$ cat src/rtl/sd_spi_pkg.sv
// Shared constants and FSM encoding for the SPI SD card controller datapath.
// Keeps the fill pattern, fill counter width and fill FSM states in one place.
package sd_spi_pkg;

    localparam logic [7:0] FILL_BYTE_DEF = 8'hFF;
    localparam int         CNT_W_DEF     = 16;

    typedef enum logic {
        S_IDLE = 1'b0,
        S_FILL = 1'b1
    } fill_state_e;

endpackage

$ cat src/rtl/tx_cpu_buf.sv
// CPU-side TX staging buffer: two-byte stage (u then l) drained MSB first into the TX FIFO, zero latency.
// fifo_full stalls pushes without loss; CPU writes are refused via can_byte/can_word, and a hardware fill mode pushes FILL_BYTE.
module tx_cpu_buf
    import sd_spi_pkg::*;
#(
    parameter logic [7:0] FILL_BYTE = FILL_BYTE_DEF,
    parameter int         CNT_W     = CNT_W_DEF
) (
    input  logic             clk,
    input  logic             reset_n,
    input  logic             wr_byte,
    input  logic             wr_word,
    input  logic [15:0]      wr_data,
    input  logic             fill_start,
    input  logic [CNT_W-1:0] fill_count,
    input  logic             fifo_full,
    output logic             fifo_wr,
    output logic [7:0]       fifo_data,
    output logic             can_byte,
    output logic             can_word,
    output logic             idle,
    output logic             filling
);

    logic [7:0]       r_u;
    logic [7:0]       r_l;
    logic             r_u_full;
    logic             r_l_full;
    fill_state_e      r_state;
    logic [CNT_W-1:0] r_rem;

    logic [7:0]       w_u_nxt;
    logic [7:0]       w_l_nxt;
    logic             w_u_full_nxt;
    logic             w_l_full_nxt;
    fill_state_e      w_state_nxt;
    logic [CNT_W-1:0] w_rem_nxt;

    always_ff @(posedge clk) begin
        if (!reset_n) begin
            r_u      <= '0;
            r_l      <= '0;
            r_u_full <= 1'b0;
            r_l_full <= 1'b0;
            r_state  <= S_IDLE;
            r_rem    <= '0;
        end else begin
            r_u      <= w_u_nxt;
            r_l      <= w_l_nxt;
            r_u_full <= w_u_full_nxt;
            r_l_full <= w_l_full_nxt;
            r_state  <= w_state_nxt;
            r_rem    <= w_rem_nxt;
        end
    end

    always_comb begin
        can_byte     = (r_state == S_IDLE) && !r_l_full;
        can_word     = (r_state == S_IDLE) && !r_u_full;
        idle         = (r_state == S_IDLE) && !r_u_full;
        filling      = (r_state == S_FILL);
        fifo_wr      = 1'b0;
        fifo_data    = r_u;
        w_u_nxt      = r_u;
        w_l_nxt      = r_l;
        w_u_full_nxt = r_u_full;
        w_l_full_nxt = r_l_full;
        w_state_nxt  = r_state;
        w_rem_nxt    = r_rem;

        case (r_state)
            S_IDLE: begin
                fifo_wr = r_u_full && !fifo_full;
                if (fifo_wr) begin
                    w_u_nxt      = r_l;
                    w_u_full_nxt = r_l_full;
                    w_l_full_nxt = 1'b0;
                end
                // Writes land in the first slot left free after this cycle's drain.
                if (wr_byte && can_byte) begin
                    if (!w_u_full_nxt) begin
                        w_u_nxt      = wr_data[7:0];
                        w_u_full_nxt = 1'b1;
                    end else begin
                        w_l_nxt      = wr_data[7:0];
                        w_l_full_nxt = 1'b1;
                    end
                end else if (wr_word && can_word) begin
                    w_u_nxt      = wr_data[15:8];
                    w_l_nxt      = wr_data[7:0];
                    w_u_full_nxt = 1'b1;
                    w_l_full_nxt = 1'b1;
                end
                if (fill_start && idle && (fill_count != '0)) begin
                    w_state_nxt = S_FILL;
                    w_rem_nxt   = fill_count;
                end
            end
            S_FILL: begin
                fifo_wr   = !fifo_full;
                fifo_data = FILL_BYTE;
                if (fifo_wr && (r_rem != '0)) begin
                    w_rem_nxt = r_rem - 1'b1;
                    if (r_rem == CNT_W'(1)) begin
                        w_state_nxt = S_IDLE;
                    end
                end
            end
            default: begin
                w_state_nxt = S_IDLE;
            end
        endcase
    end

endmodule

$ cat config.mk
export PLATFORM = asap7
export DESIGN_NAME = tx_cpu_buf
export DESIGN_NICKNAME = d
export VERILOG_FILES = /design/src/rtl/sd_spi_pkg.sv /design/src/rtl/tx_cpu_buf.sv
export SDC_FILE = /design/constraint.sdc
export NUM_CORES = 1
export LEC_CHECK = 0
export ABC_AREA = 1
export BUFFER_PORTS_ARGS = -buffer_cell BUFx2_ASAP7_75t_R
export CAP_MARGIN = 20
export CORE_UTILIZATION = 40
export CORNER = TC
export DETAILED_ROUTE_END_ITERATION = 8
export PLACE_DENSITY_LB_ADDON = 0.08
export SLEW_MARGIN = 20
export SYNTH_ARGS = -nofsm -noshare
export SYNTH_HDL_FRONTEND = slang
export SYNTH_SLANG_ARGS = --single-unit
$ cat constraint.sdc
# times in ps, capacitances in fF
create_clock -name clk -period 350 [get_ports clk]
set_input_delay 17.5 -clock clk [delete_from_list [all_inputs] [get_ports clk]]
set_output_delay 17.5 -clock clk [all_outputs]
set_load 0.5 [all_outputs]
* Yosys cells after proc, flatten, opt, wreduce, memory -nomap -nowiden *
Index checks and enable logic that the tools add are counted.
W data, S select, Z words.

storage, ports and cells
  output and inout bits = 13
  ROM bits = 0
  latch bits = 0
  memories kept = 0
  input bits = 38
  word-level logic and storage cells = 52
  RAM bits = 0
  bits in registers = 35

cells by class
  add/subtract/negate cells = 1
  reductions and logical operators = 16
  eq/ne operators = 4
  muxes and demuxes = 24
  div/mod/pow operators = 0
  bitwise gates (word level) = 1
  order comparisons = 0
  shifts and indexed selects = 0
  multiply operators = 0

operators with widths
  cell                     number
  $mux W8                  8
  $mux W16                 2
  $pmux W16 S2             1
  $reduce_bool A16 Y1      2
  $eq A16 B1 Y1 const B    1
  $sub A16 B1 Y16 const B  1
  $mux W1                  11
  $logic_and A1 B1 Y1      8
  $ne A2 B1 Y1 const B     3
  $pmux W1 S2              2
  $logic_not A1 Y1         3
  $reduce_and A3 Y1        1
  $reduce_and A2 Y1        1
  $reduce_bool A2 Y1       1
  $not A1 Y1               1

* Logic depth before layout (Yosys ltp) *
Gate-level depths: netlist (run 1).

  depth in word-level cells = 6
  depth in mapped cells = 8
  depth with buffers taken out = 8

* Worst setup path after synthesis (run 1) *
Ideal clock, no wire load.

  path type = register -> register
  start point = reg r_rem[0]
  end point = reg r_rem[3]
  buffers on the path = 1
  library setup time = 21.0 ps
  period minus slack after synthesis = 261.3 ps
  required time = 329.0 ps
  stages on the path, launching flop included = 9
  data arrival time = 240.3 ps
  path slack = 88.7 ps
  cell sequence = DFFHQNx1 > NAND2x2 > NOR2x2 > NAND2x2 > OAI21x1 > OAI21x1 > BUFx6f > OAI21x1 > AOI21x1

between the ends
  cells in the longest elaborated chain, start to end = 4
  elaborated cells between the ends (all ways) = 7
  those cells by class = 1 x add/sub; 1 x eq/ne; 2 x mux; 3 x reduce/logical

RTL lines
  item                                                     line              text
  start, declared                                          tx_cpu_buf.sv:30  logic [CNT_W-1:0] r_rem;
  start signal, assigned                                   tx_cpu_buf.sv:53  r_rem <= w_rem_nxt;
  branches (longest 4 deep; another with $sub A16 B1 Y16)  -

Parallel ways; which one is timed is not known. The select of a mux whose other input is x is not followed.
A chain may end at the register's enable or synchronous reset.

* Final worst setup path (run 1) *
  start point = reg r_rem[0]
  end point = reg r_rem[9]

The elaborated chain is that of the path after synthesis.

==> qor.csv, run 1 <==
metric;value;unit
status;complete, no violations;
synth_nets;331;
rows;34;
maxCapViolCount;0;
drtIter0Drc;21;
grt_pass1_vias;2820;
drc;0;
ys_types;29;
fmax;3263;MHz
grt_overflow_total;0;
core;86.26;um^2
area_growth;25.70;%
wl_m3;321;um
clockRootBuffer;BUFx2;
finalCritPeriodShare;87.56;%
crit_type;flip-flop to flip-flop;
skew;5.791;ps
vias;2862;
cp_top_family;simple AND/OR/NAND/NOR gates;
clkPwrFrac;15.3;%
finalSetupTns;0;ps
grt_max_degree;31;
p_per_area;9939;mW/mm^2
fin_crit;306.5;ps
p_leak;35.15;nW
drt-m2-wl;311;um
maxSlewViolCount;0;
relSlewSlack;31.39;%
diodes;0;
drive_above_1_share;40.66;%
power.total;447.9;uW
routed_wl;718;um
syn_area;35.85;um^2
cp_slowest_cell;DFFHQNx1;
p_int;269.5;uW
power.share.switching;39.82;%
end_kind;flip-flop;
crit_buf_inv;2;
final_common_cell;BUFx2;
ys_seq_elements;35;
rrSetupSlack;44;ps
peakVddDrop;2.662;mV
dieHeight;11.47;um
syn_avg_cell_area;0.1224;um^2
wl_m4;48;um
floorplan.initialDensity;41.57;%
dieArea;131.5;um^2
yosys_warnings;1;
h-tree-depth;2;
nets;433;
final_cell_mix;BUFx2, AOI21x1, DFFHQNx1;
worst_slew_pin_slew;219.6;ps
via_per_inst;6.168;
clock-sinks;35;
clk_latency;55;ps
hold_viol_final;0;
slowest_delay;74;ps
cts_buffers;5;
crit_chain;NAND2x2 > NOR2x2 > NAND2x2 > OAI21x1 > OAI21x1 > BUFx6f > INVx1 > NAND2x1 > AOI21x1;
cts_tree;done;
startpoint_type;flip-flop;
grt_pass1_wl;1221;um
synth_cells;293;
place.gp.congestion;0.5301;
clk_pin_slew;39;ps
cp_max_fo;30;
grt_setup_unrepaired;no;
ant_nets;0;
combPwrFrac;47.5;%
cts_buffer_depth;2;
seq_power_share;37.1;%
io_buffer_count;50;
post_drt_wl_per_cell;1.547;um
synth_seq_area_share;28.47;%
crit_required;397;ps
pin_count;51;
fillers;476;
dieWidth;11.47;um
whs;3.140;ps
first_pass_iters;2;
setup_viol;0;
hold_class;input port to flip-flop;
grt_usage;6.957;%
arrival;354;ps
netSwitchingPower;178.4;uW
dpl.hpwl;518.4;um
-- registers in the layout, summed over array words and instances (netlist names) --
| name | flops |
|---|---|
| r_l_full | 1 |
| r_l | 8 |
| r_u_full | 1 |
| r_u | 8 |
| r_rem | 16 |
| filling | 1 |
-- stage by stage --
step	utilization, %	cell area (um^2)	worst slack, ps	std cells
2_1_floorplan	-	35.85	88.75	293
3_3_place_gp	46.82	40.39	53.44	401
3_5_place_dp	46.82	40.39	47.69	401
4_1_cts	52.25	45.07	40.63	464
5_1_grt	52.25	45.07	24.48	464
6_report	52.25	45.07	43.53	464
-- worst paths after layout --
kind | start | to | depth (start not counted)
max | r_rem[0] | r_rem[9] | 9
max reg2reg | r_rem[0] | r_rem[9] | 9
min | fill_count[7] | r_rem[7] | 4
min reg2reg | r_l[7] | r_l[7] | 2
-- layout make-up --
class / instances / area (um^2) / share of cell area, %
tap: 68 / 1.983 / 4.400
timing repair buffer: 113 / 8.413 / 18.67
multi-input combinational: 212 / 22.57 / 50.08
inverter: 28 / 1.225 / 2.718
clock buffer: 6 / 0.4811 / 1.068
sequential: 35 / 10.21 / 22.65
clock inverter: 2 / 0.1895 / 0.4206
-- metal layers --
layer  vias to the layer above  global-route usage [%]  part of all wire [%]
M1                        1192                       -                     -
M3                         117                   12.95                    45
M4                          39                   2.254                   6.7
M5                           0                   2.674                   5.2
M6                           0                       0                     0
M7                           -                       0                     0
M2                        1514                   16.17                    43
-- power groups by stage --
stage	clock, mW	sequential, mW	combinational (mW)
after global routing	0.0727	0.168	0.225
after CTS	0.0697	0.166	0.214
after floorplan	0	0.169	0.174
final	0.0687	0.166	0.213
after global placement	0	0.172	0.198
after detailed placement	0	0.172	0.198
-- Yosys cell counts --
library cell,n,share of area (%)
AND2x2,9,2.2
AND2x4,3,1.2
AND3x1,4,0.98
AND4x1,2,0.57
AO21x1,19,4.6
AO22x1,8,2.9
AOI211x1,1,0.49
AOI21x1,40,13
AOI22x1,9,3.7
BUFx12f,1,0.73
BUFx2,11,2.2
BUFx3,1,0.24
BUFx4f,1,0.33
BUFx6f,4,1.6
DFFHQNx1,35,28
INVx1,28,3.4
NAND2x1,29,7.1
NAND2x2,2,0.81
NAND3x1,1,0.45
NOR2x1,24,5.9
NOR2x2,2,0.81
NOR3x1,1,0.45
OA21x2,16,4.6
OAI21x1,24,7.8
OAI22x1,1,0.41
OR2x2,3,0.73
OR2x4,1,0.33
OR3x1,9,2.2
XOR2x2,4,1.8
-- kinds of logic after synthesis --
kind of cell    after synthesis  share of synthesized area [%]
compound gates              118                          37.49
xor+xnor                      4                          1.789
buf+inv                      46                          8.581
flops                        35                          28.47
simple gates                 90                          23.67
-- what timing repair did --
action / 4_1_cts / 5_1_grt
hold buffers: 55 / 0
setup buffers: 0 / 0
hold endpoints to repair: 30 / 0
gates resized for setup: 0 / 0
-- worst min-delay path, cell delays in order --
cell and delay, ps:
BUFx2 15, BUFx2 21, OAI22x1 15, AOI21x1 10
(Power assumes the default switching activity.)
==> run 2: changes to the inputs <==
MAX_ROUTING_LAYER = M5   (was unset)
==> run 2 against run 1 <==
Worst setup slack got worse by 4.1 ps. Die area did not move. First-iteration DRC count rose by 81%. Flip-flop and latch count did not move. Largest power group unchanged.
==> qor.csv, run 2 (synthesis gave the netlist of run 1 again) <==
metric;value;unit;change
rows;34;;unchanged
grt_pass1_wl;1220;um;was 1221 um
floorplan.initialDensity;41.57;%;unchanged
power.total;479.7;uW;was 447.9 uW
drive_above_1_share;40.81;%;was 40.66%
utilization;52.81;%;was 52.25%
finalCritPeriodShare;88.73;%;was 87.56%
status;complete, no violations;;unchanged
drtIter0Drc;38;;was 21
relSlewSlack;31.45;%;was 31.39%
endpoint;r_rem[9];;unchanged
worst_slew_pin_slew;219.4;ps;was 219.6 ps
fmax;3220;MHz;was 3263 MHz
maxCapViolCount;0;;unchanged
timing.rr.end;r_rem[9];;unchanged
hold_class;input port to flip-flop;;unchanged
startpoint_type;flip-flop;;unchanged
vias;2796;;was 2862
clk_latency;54;ps;was 55 ps
cts_buffers;5;;unchanged
final_cell_mix;BUFx2, AOI21x1, DFFHQNx1;;unchanged
drt-m2-wl;328;um;was 311 um
h-tree-depth;2;;unchanged
grt_pass1_vias;2736;;was 2820
setup.worst_path.start;r_rem[0];;unchanged
final_common_cell;BUFx2;;unchanged
clockRootBuffer;BUFx2;;unchanged
largest_register_ffs;16;;unchanged
dieHeight;11.47;um;unchanged
whs;2.046;ps;was 3.140 ps
maxSlewViolCount;0;;unchanged
grt_usage;9.027;%;was 6.957%
top_regs;r_rem x16, r_l x8, r_u x8;;unchanged
peakVddDrop;2.747;mV;was 2.662 mV
post_drt_wl_per_cell;1.548;um;was 1.547 um
cp_max_fo;30;;unchanged
wl_m3;323;um;was 321 um
hold_viol_final;0;;unchanged
crit_required;397;ps;about the same
area_growth;27.04;%;was 25.70%
cts_resized;0;;unchanged
first_pass_iters;4;;was 2
p_leak;35.94;nW;was 35.15 nW
fin_crit;310.6;ps;was 306.5 ps
drc;0;;unchanged
cts_hold_buf;55;;unchanged
routed_wl;720;um;was 718 um
place.gp.congestion;0.5339;;was 0.5301
via_per_inst;6.013;;was 6.168
cts_buffer_depth;2;;unchanged
crit_type;flip-flop to flip-flop;;unchanged
crit_chain;NAND2x2 > NOR2x2 > NAND2x2 > OAI21x1 > OAI21x1 > BUFx6f > INVx1 > NAND2x1 > AOI21x1;;unchanged
finalSetupTns;0;ps;unchanged
skew;5.781;ps;was 5.791 ps
diodes;0;;unchanged
wl_m4;36;um;was 48 um
ant_nets;0;;unchanged
dpl.hpwl;522.8;um;was 518.4 um
nets;434;;was 433
pin_count;51;;unchanged
worst_r2r_path_depth;9;;unchanged
r2r-start;r_rem[0];;unchanged
p_per_area;10530;mW/mm^2;was 9939 mW/mm^2
grt_max_degree;31;;unchanged
cp_slowest_cell;DFFHQNx1;;unchanged
cts_setup_buffers;0;;unchanged
setup_viol;0;;unchanged
fillers;518;;was 476
clock-sinks;35;;unchanged
grt_setup_unrepaired;no;;unchanged
arrival;358;ps;was 354 ps
end_kind;flip-flop;;unchanged
slowest_delay;73;ps;was 74 ps
rrSetupSlack;39;ps;was 44 ps
top_register;r_rem;;unchanged
io_buffer_count;50;;unchanged
core;86.26;um^2;unchanged
dieWidth;11.47;um;unchanged
grt_overflow_total;0;;unchanged
cts_tree;done;;unchanged
dieArea;131.5;um^2;unchanged
clk_pin_slew;35;ps;was 39 ps
## run 2: per-stage QoR
| step | setup WS (ps) | instances | area [um^2] |
|---|---|---|---|
| finish | 39.45 | 465 | 45.55 |
| global route | 26.65 | 465 | 45.55 |
| CTS | 42.88 | 464 | 45.48 |
| detailed placement | 48.24 | 401 | 40.39 |
| global placement | 53.35 | 401 | 40.39 |
| floorplan | 88.75 | 293 | 35.85 |
## run 2: where the power goes
group	internal, mW	switching (mW)	total, mW	leakage [nW]
combinational	0.0985	0.114	0.213	26.6
sequential	0.148	0.0182	0.166	7.91
clock	0.0575	0.0428	0.100	1.43
## run 2: layout make-up
class / count / area (um^2) / area share (%)
multi-input combinational: 212 / 22.57 / 49.55
inverter: 28 / 1.225 / 2.689
timing repair buffer: 114 / 8.486 / 18.63
tap: 68 / 1.983 / 4.353
sequential: 35 / 10.21 / 22.41
clock buffer: 8 / 1.079 / 2.369
## run 2: critical path: cells and delay by family (launching register included)
kind                   cells  cell delay, ps
AO/OA/AOI/OAI              3              45
flip-flops                 1              73
AND/OR/NAND/NOR            4             106
buffers and inverters      2              70
## run 2: metal layers
layer  part of all wire, %  GRT usage, %  up-vias
M7                       0             -        -
M6                       0             -        0
M5                     4.3         2.332        0
M4                     5.0         1.984       38
M3                      45         12.97       90
M2                      46         16.58     1474
M1                       -             -     1194
## run 2: worst min path at each step
stage               slack [ps]         to  cells past startpoint           start
floorplan                   24     r_u[0]                      2      wr_data[0]
global placement            44     r_u[0]                      3      wr_data[8]
detailed placement          45     r_u[3]                      3      wr_data[3]
CTS                        0.5  r_rem[15]                      4  fill_count[15]
global route               0.7   r_rem[7]                      4   fill_count[7]
finish                       2  r_rem[15]                      4  fill_count[15]
==> run 3: changes to the inputs <==
PLACE_DENSITY_LB_ADDON = 0.05   (was 0.08)
==> run 3 against run 2 <==
Global-route usage increased by 0.056 points. Clock skew rose by 0.53 ps. Critical path depth fell by 1. Die area unchanged. Worst hold slack got worse by 1.2 ps. Core utilization increased by 0.29 points. First-iteration DRC count grew 2.6%. Total power shrank 2.2%. Non-clock buffer count increased by 5. Maximum frequency grew 2.6%.
==> qor.csv, run 3 (synthesis gave the netlist of run 1 again) <==
metric;value;unit;change
endpoint;r_u[1];;was r_rem[9]
crit_type;flip-flop to flip-flop;;unchanged
setup.worst_path.start;filling;;was r_rem[0]
status;complete, no violations;;unchanged
rrSetupSlack;47;ps;was 39 ps
clk_latency;54;ps;about the same
grt_pass1_wl;1237;um;was 1220 um
clockRootBuffer;BUFx2;;unchanged
vias;2928;;was 2796
hold_viol_final;0;;unchanged
area_growth;27.74;%;was 27.04%
r2r-start;filling;;was r_rem[0]
p_per_area;10240;mW/mm^2;was 10530 mW/mm^2
cp_max_fo;13;;was 30
grt_usage;9.083;%;was 9.027%
dieArea;131.5;um^2;unchanged
highest_layer;M5;;unchanged
via_per_inst;6.243;;was 6.013
grt_overflow_total;0;;unchanged
cts_buffers;5;;unchanged
dpl_cell_area;40.62;um^2;was 40.39 um^2
peakVddDrop;2.596;mV;was 2.747 mV
pin_count;51;;unchanged
h-tree-depth;2;;unchanged
final_common_cell;BUFx2;;unchanged
timing.rr.end;r_u[1];;was r_rem[9]
arrival;345;ps;was 358 ps
finalCritPeriodShare;86.47;%;was 88.73%
crit_required;392;ps;was 397 ps
floorplan.initialDensity;41.57;%;unchanged
drt-m2-wl;328;um;unchanged
worst_r2r_path_depth;8;;was 9
nets;439;;was 434
grt_max_degree;24;;was 31
drive_above_1_share;41.40;%;was 40.81%
drtIter0Drc;39;;was 38
slowest_delay;85;ps;was 73 ps
maxCapViolCount;0;;unchanged
dpl.hpwl;528.1;um;was 522.8 um
clk_pin_slew;38;ps;was 35 ps
io_buffer_count;50;;unchanged
grt_pass1_vias;2826;;was 2736
grt_setup_unrepaired;no;;unchanged
place.gp.congestion;0.5493;;was 0.5339
drc;0;;unchanged
hold_class;input port to flip-flop;;unchanged
whs;0.8650;ps;was 2.046 ps
top_regs;r_rem x16, r_l x8, r_u x8;;unchanged
fmax;3304;MHz;was 3220 MHz
worst_slew_pin_slew;210.8;ps;was 219.4 ps
top_register;r_rem;;unchanged
cts_buffer_depth;2;;unchanged
path_common_cell;BUFx2;;
crit_chain;AND2x4 > NAND2x1 > NOR2x1 > BUFx3 > AOI22x1 > BUFx2 > AOI21x1 > BUFx2;;was NAND2x2 > NOR2x2 > NAND2x2 > OAI21x1 > OAI21x1 > BUFx6f > INVx1 > NAND2x1 > AOI21x1
stdcell_area;45.80;um^2;was 45.55 um^2
utilization;53.09;%;was 52.81%
maxSlewViolCount;0;;unchanged
cts_tree;done;;unchanged
cp_slowest_cell;DFFHQNx1;;unchanged
wl_m4;39;um;was 36 um
largest_register_ffs;16;;unchanged
finalSetupTns;0;ps;unchanged
dieHeight;11.47;um;unchanged
rows;34;;unchanged
routed_wl;728;um;was 720 um
relSlewSlack;34.11;%;was 31.45%
first_pass_iters;2;;was 4
skew;6.311;ps;was 5.781 ps
core;86.26;um^2;unchanged
wl_m3;328;um;was 323 um
setup_viol;0;;unchanged
ant_nets;0;;unchanged
final_cell_mix;BUFx2, AOI21x1, DFFHQNx1;;unchanged
end_kind;flip-flop;;unchanged
clock-sinks;35;;unchanged
post_drt_wl_per_cell;1.552;um;was 1.548 um
dieWidth;11.47;um;unchanged
p_leak;36.23;nW;was 35.94 nW
diodes;0;;unchanged
startpoint_type;flip-flop;;unchanged
fin_crit;302.6;ps;was 310.6 ps
[run 3: changes by cell type in the layout (fill, tap and decap cells not counted)]
cell and change:
BUFx6f +1, BUFx10 -1, BUFx3 +1, INVx3 +1
BUFx2 +2
[run 3: through the flow]
stage | cells | setup WS [ps] | total power, mW
final | 469 | 47.36 | 0.4691
after global routing | 469 | 37.62 | 0.4871
after CTS | 469 | 50.85 | 0.4722
after detailed placement | 403 | 64.29 | 0.3724
after global placement | 403 | 68.97 | 0.3724
after floorplan | 293 | 88.75 | 0.3435
[run 3: worst min path at each step]
| stage | startpoint | to | slack, ps | cells past startpoint |
|---|---|---|---|---|
| global placement | wr_data[12] | r_u[4] | 45 | 3 |
| CTS | fill_count[9] | r_rem[9] | 0.8 | 4 |
| global route | fill_count[9] | r_rem[9] | 0.7 | 4 |
| detailed placement | wr_data[9] | r_u[1] | 45 | 3 |
| floorplan | wr_data[0] | r_u[0] | 24 | 2 |
| finish | fill_count[9] | r_rem[9] | 0.9 | 4 |
[run 3: layout make-up]
cell class | instances | area (um^2)
flip-flops and latches | 35 | 10.21
fillers | 496 | 40.46
multi-input cells | 212 | 22.57
repair buffers | 119 | 8.938
clock inverters | 1 | 0.07290
inverters | 28 | 1.225
well taps | 68 | 1.983
clock buffers | 6 | 0.8019
[run 3: power breakdown]
group / switching, mW / total, mW / internal, mW
clock: 0.0426 / 0.0867 / 0.0441
sequential: 0.0188 / 0.167 / 0.148
combinational: 0.115 / 0.215 / 0.101
total: 0.176 / 0.469 / 0.293
[run 3: metal layers]
metal / up-vias / global-route usage [%]
M1: 1203 / -
M2: 1568 / 16.68
M3: 120 / 13.29
M4: 37 / 1.623
M5: 0 / 2.394
M6: 0 / -
M7: - / -
[run 3: critical path, delay by kind of cell, from the launching register on]
| family | cells | cell delay [ps] |
|---|---|---|
| flip-flops | 1 | 85 |
| AND/OR/NAND/NOR | 3 | 100 |
| buffers and inverters | 3 | 80 |
| AO/OA/AOI/OAI | 2 | 23 |
[run 3: repair_timing]
item,in CTS,in global routing
endpoints found under the hold margin,30,0
setup buffers,0,0
resized for setup,0,0
hold buffers,59,0
